File: src/rtl/soma_sched.sv
// Per-timestep sweep controller for the soma neuron-state memory: walks neuron
// addresses, arbitrates soma access, and queues fired addresses for the packetizer.
module soma_sched #(
  parameter int NNW       = 12,
  parameter int SPK_DEPTH = 4
) (
  input  logic           clk_soma,
  input  logic           rst_n,
  input  logic           enable,
  input  logic           tick_start,
  input  logic           clear_mode,
  input  logic [NNW-1:0] neuron_last,
  input  logic           axon_busy,
  input  logic           cfg_req,
  output logic           cfg_gnt,
  input  logic           soma_spk_out_fire,
  output logic           config_soma_vld,
  output logic [NNW-1:0] config_soma_vm_addr,
  output logic           config_soma_clear,
  output logic           spk_vld,
  output logic [NNW-1:0] spk_addr,
  input  logic           spk_rdy,
  output logic           busy,
  output logic           tick_done,
  output logic           tick_overrun
);
  localparam int PW = $clog2(SPK_DEPTH);
  localparam int CW = $clog2(SPK_DEPTH + 1);

  typedef enum logic [1:0] {IDLE = 2'd0, SWEEP = 2'd1, DRAIN = 2'd2} state_t;

  // Spike output handshake: a head entry transfers in any cycle where
  // spk_vld and spk_rdy are both high; spk_addr is stable while spk_vld waits.
  state_t         state;
  logic [NNW-1:0] cnt;
  logic [NNW-1:0] last_q;
  logic           clear_q;
  logic           pending;
  logic           vld_d;
  logic           clear_d;
  logic [NNW-1:0] addr_d;
  logic [NNW-1:0] mem [SPK_DEPTH];
  logic [PW-1:0]  wr_ptr;
  logic [PW-1:0]  rd_ptr;
  logic [CW-1:0]  count;
  logic [CW:0]    occ;
  logic           room;
  logic           start_go;
  logic           start_clear;
  logic [NNW-1:0] start_last;
  logic           push;
  logic           pop;

  // Both the strobe on the wire and its delayed copy may still push, so both
  // are reserved before another address is issued.
  assign occ = {1'b0, count} + {{CW{1'b0}}, config_soma_vld} + {{CW{1'b0}}, vld_d};
  assign room = !axon_busy && (occ <= (CW+1)'(SPK_DEPTH - 1));
  assign start_go = (tick_start || pending) && !cfg_req;
  assign start_clear = pending ? clear_q : clear_mode;
  assign start_last = pending ? last_q : neuron_last;
  assign push = vld_d && !clear_d && soma_spk_out_fire;
  assign pop = spk_vld && spk_rdy;
  assign busy = (state != IDLE);
  assign cfg_gnt = (state == IDLE) && cfg_req;
  assign spk_vld = (count != '0);
  assign spk_addr = mem[rd_ptr];

  always_ff @(posedge clk_soma or negedge rst_n) begin
    if (!rst_n) begin
      state <= IDLE;
      cnt <= '0;
      last_q <= '0;
      clear_q <= 1'b0;
      pending <= 1'b0;
      config_soma_vld <= 1'b0;
      config_soma_vm_addr <= '0;
      config_soma_clear <= 1'b0;
      vld_d <= 1'b0;
      addr_d <= '0;
      clear_d <= 1'b0;
      tick_done <= 1'b0;
      tick_overrun <= 1'b0;
    end else begin
      config_soma_vld <= 1'b0;
      tick_done <= 1'b0;
      tick_overrun <= 1'b0;
      vld_d <= config_soma_vld;
      addr_d <= config_soma_vm_addr;
      clear_d <= config_soma_clear;
      if (!enable) begin
        state <= IDLE;
        pending <= 1'b0;
        cnt <= '0;
        vld_d <= 1'b0;
      end else begin
        tick_overrun <= tick_start && ((state != IDLE) || pending);
        case (state)
          IDLE: begin
            if (start_go) begin
              // The first address issues straight from IDLE to save a cycle.
              pending <= 1'b0;
              clear_q <= start_clear;
              last_q <= start_last;
              state <= SWEEP;
              cnt <= '0;
              if (room) begin
                config_soma_vld <= 1'b1;
                config_soma_vm_addr <= '0;
                config_soma_clear <= start_clear;
                cnt <= {{(NNW-1){1'b0}}, 1'b1};
                if (start_last == '0) state <= DRAIN;
              end
            end else if (tick_start && !pending) begin
              pending <= 1'b1;
              clear_q <= clear_mode;
              last_q <= neuron_last;
            end
          end
          SWEEP: begin
            if (room) begin
              config_soma_vld <= 1'b1;
              config_soma_vm_addr <= cnt;
              config_soma_clear <= clear_q;
              cnt <= cnt + 1'b1;
              if (cnt == last_q) state <= DRAIN;
            end
          end
          DRAIN: begin
            // Leave once the final strobe has moved on to the capture stage.
            if (!config_soma_vld) begin
              state <= IDLE;
              tick_done <= 1'b1;
            end
          end
          default: state <= IDLE;
        endcase
      end
    end
  end

  always_ff @(posedge clk_soma or negedge rst_n) begin
    if (!rst_n) begin
      wr_ptr <= '0;
      rd_ptr <= '0;
      count <= '0;
      for (int i = 0; i < SPK_DEPTH; i++) mem[i] <= '0;
    end else if (!enable) begin
      wr_ptr <= '0;
      rd_ptr <= '0;
      count <= '0;
    end else begin
      if (push) begin
        mem[wr_ptr] <= addr_d;
        wr_ptr <= wr_ptr + 1'b1;
      end
      if (pop) rd_ptr <= rd_ptr + 1'b1;
      if (push && !pop) count <= count + 1'b1;
      else if (pop && !push) count <= count - 1'b1;
    end
  end
endmodule

File: config.mk
export PLATFORM = ihp-sg13g2
export DESIGN_NAME = soma_sched
export DESIGN_NICKNAME = d
export VERILOG_FILES = /design/src/rtl/soma_sched.sv
export SDC_FILE = /design/constraint.sdc
export NUM_CORES = 1
export LEC_CHECK = 0
export BUFFER_PORTS_ARGS = -buffer_cell sg13g2_buf_2
export CORE_MARGIN = 30
export CORE_UTILIZATION = 45
export DETAILED_ROUTE_END_ITERATION = 8
export PLACE_DENSITY = 0.67
export SYNTH_ARGS = -nofsm -noshare
export SYNTH_HDL_FRONTEND = slang
export SYNTH_SLANG_ARGS = --single-unit
File: constraint.sdc
create_clock -name clk_soma -period 2.8 [get_ports clk_soma]
set_input_delay 0.56 -clock clk_soma [delete_from_list [all_inputs] [get_ports clk_soma]]
set_output_delay 0.56 -clock clk_soma [all_outputs]
set_load 0.02 [all_outputs]
==> results.sh <==
export IMPL_cpMaxStageDelayCell="buf_1"
export IMPL_instances_no_fill=541
export IMPL_p_leak_nw=663.3
export IMPL_fmax_ghz=0.4704
export IMPL_worstHoldPathCells=0
export IMPL_drc=0
export IMPL_clkTransAtPathRegs_ns=0.02
export IMPL_endpoint_kind="primary output"
export IMPL_hold_start="config_soma_vm_addr[7]"
export IMPL_wl_metal4_um=124
export IMPL_finalHoldViolations=0
export IMPL_routed_via_density=6.298
export IMPL_taps=0
export IMPL_hp_class="reg -> reg"
export IMPL_cts_path_max_buffers=3
export IMPL_grt_usage=0.05353
export IMPL_io_pins=52
export IMPL_portBuffers=51
export IMPL_avgRoutedWirePerCell_um=30.44
export IMPL_synthCells=415
export IMPL_regArea_mm2=0.005536
export IMPL_drive_above_1_share=0.1959
export IMPL_multi_input_area_mm2=0.003386
export IMPL_violations="fanout limit"
export IMPL_n_antenna_cell=0
export IMPL_clkLatencyLatePin_ns=0.36
export IMPL_drtIter0Drc=135
export IMPL_core_area_mm2=0.02068
export IMPL_h_tree_depth=5
export IMPL_synth_cell_types=32
export IMPL_grt_antenna_before_repair=0
export IMPL_grt_pass1_vias=3602
export IMPL_post_dp_hpwl_um=12220
export IMPL_area_growth_pct=21.09
export IMPL_critPathArrivalTime_ns=1.57
export IMPL_wl_metal3_um=6868
export IMPL_numPlacedInstances=477
export IMPL_rr_worst_depth=8
export IMPL_max_stage_delay_ns=0.41
export IMPL_cts_resized=0
export IMPL_rsz0062_at_grt="no"
export IMPL_dr_pass1_iters=4
export IMPL_cp_start_kind="register"
export IMPL_power_density_mw_per_mm2=468.3
export IMPL_fillers=1084
export IMPL_max_cap_violations=0
export IMPL_syn_area_per_cell_um2=22.66
export IMPL_finalCritPeriodShare=0.7593
export IMPL_metal2_length_um=9475
export IMPL_postCtsSetupRepairBufs=0
export IMPL_worst_pin_slew_ns=0.5958
export IMPL_status="finished, violations left"
export IMPL_ir_drop_mv=4.060
export IMPL_nets=549
export IMPL_via_count=3407
export IMPL_grt_max_degree=17
export IMPL_grt_pass1_wl_um=25370
export IMPL_cts_tree="done"
export IMPL_slew_violations=0
export IMPL_die_area_mm2=0.04184
export IMPL_ys_seq_area_frac=0.5887
export IMPL_r2r_slack_ns=1.20
export IMPL_rows=38
export IMPL_crit_chain="buf_1, mux4_1, buf_2"
export IMPL_start_util=0.4546
export IMPL_ys_ff_latch=113
export IMPL_ant_nets=0
export IMPL_cts_buffers=49
export IMPL_worstPathMaxFanout=8
export IMPL_die_h_um=204.6
export IMPL_timing_rr_start="pending"
export IMPL_crit_type="reg -> out"
export IMPL_synth_warnings=1
export IMPL_setup_viol=0
export IMPL_finClkSkew_ns=0.006531
export IMPL_relSlewSlack=0.7624
export IMPL_overflow=0
export IMPL_final_setup_tns_ns=0
export IMPL_clkSinkCount=113
export IMPL_fanout_violations=1
export IMPL_syn_num_nets=436
export IMPL_wirelength_um=16470
export IMPL_post_route_min_period_ns=2.126
export IMPL_gp_congestion=0.5073
export IMPL_die_w_um=204.6
export IMPL_root_buffer="buf_8"
export IMPL_holdBufCountCts=0
export IMPL_min_to="addr_d[7]"
export IMPL_reg2reg_to="config_soma_vm_addr[6]"
export IMPL_synthesis_area_mm2=0.009404
export IMPL_critical_path_required_ns=2.24
[flip-flops by register name, indices dropped and copies added (netlist names)]
name                 count
config_soma_vld          1
clear_d                  1
rd_ptr                   2
count                    3
config_soma_vm_addr     12
tick_overrun             1
pending                  1
state                    2
addr_d                  12
last_q                  12
mem                     48
wr_ptr                   2
vld_d                    1
tick_done                1
config_soma_clear        1
clear_q                  1
cnt                     12
[cells by family after synthesis]
kind of cell	after synthesis	share of synthesized area
muxes	76	0.1721
and+or+nand+nor	102	0.09956
DFF	113	0.5887
AOI/OAI and AO/OA	46	0.04668
xor gates and xnor gates	27	0.04168
buffers and inverters	51	0.05132
[critical path, delay by kind of cell, from the launching register on]
family                 cells  cell delay, ns
multiplexers               1            0.33
flip-flops                 1            0.35
buffers and inverters      2            0.52
[stage by stage]
step | worst slack [ns] | util | area, um2 | total power [mW] | hold WS [ns]
after CTS | 0.6308 | 0.5505 | 11390 | 5.360 | 0.2200
after global routing | 0.5628 | 0.5505 | 11390 | 5.494 | 0.2178
final | 0.6741 | 0.5505 | 11390 | 5.333 | 0.2171
after global placement | 0.8367 | 0.4739 | 9801 | 2.977 | 0.2099
after floorplan | 1.356 | - | 9404 | 2.859 | 0.2597
after detailed placement | 0.8289 | 0.4739 | 9801 | 2.988 | 0.2117
[final cells by class]
type	instances	share of cell area
timing repair buffer	88	0.06437
clock buffer	49	0.1321
sequential	113	0.4861
clock inverter	15	0.007170
inverter	25	0.01291
multi-input combinational	251	0.2973
[placed cells by master, fill, tap and decap left out, types with 3 or more instances in the layout]
cell type  synthesis  layout
dfrbpq_1         113     113
buf_16             1      16
nand3b_1           4       4
nand4_1            5       5
buf_8              4      33
nor4_1             9       9
o21ai_1           29      29
xnor2_1           10      10
nor2_1            24      24
and3_1             5       5
inv_1             23      38
and2_1             5       5
mux4_1            12      12
buf_1              9      36
nand3_1           20      20
a21oi_1           11      11
xor2_1            17      17
buf_2              8      52
mux2_1            64      64
nor3_1             6       6
nand2_1           16      16
a22oi_1            3       3
[metal layers]
metal	global-route usage	up-vias	part of all wire
Metal1	-	1806	-
Metal2	0.1403	1576	0.58
Metal3	0.08047	25	0.42
Metal4	0	0	0.0075
Metal5	0	-	0
[synth_stat cells, drive strengths merged]
library cell,number,area share
a22oi,3,0.0035
dfrbpq,113,0.59
and2,5,0.0048
o21ai,29,0.028
nor2b,2,0.0019
nand3,20,0.019
mux2,64,0.12
nor4,10,0.013
nor3,6,0.0058
nand4,5,0.0058
xnor2,10,0.015
and3,5,0.0068
nand2b,1,0.00096
xor2,17,0.026
nand2,16,0.012
and4,2,0.0031
buf,26,0.036
or2,1,0.00096
inv,25,0.016
mux4,12,0.049
a221oi,2,0.0031
nor2,25,0.020
a21oi,12,0.012
nand3b,4,0.0054
[how the worst max path moves through the flow]
stage,start,endpoint,slack (ns),cells past startpoint
after detailed placement,enable,mem[38],0.83,6
after global placement,enable,mem[42],0.84,6
after floorplan,rd_ptr[0],spk_addr[10],1.36,3
after CTS,rd_ptr[0],spk_addr[3],0.63,3
after global routing,rd_ptr[0],spk_addr[3],0.56,3
final,rd_ptr[0],spk_addr[3],0.67,3
[power by group]
group | total, mW | internal (mW) | switching (mW)
clock network | 2.37 | 1.71 | 0.662
registers | 2.53 | 2.43 | 0.102
logic | 0.432 | 0.222 | 0.210
No activity file was read; power rests on OpenSTA's default activity.
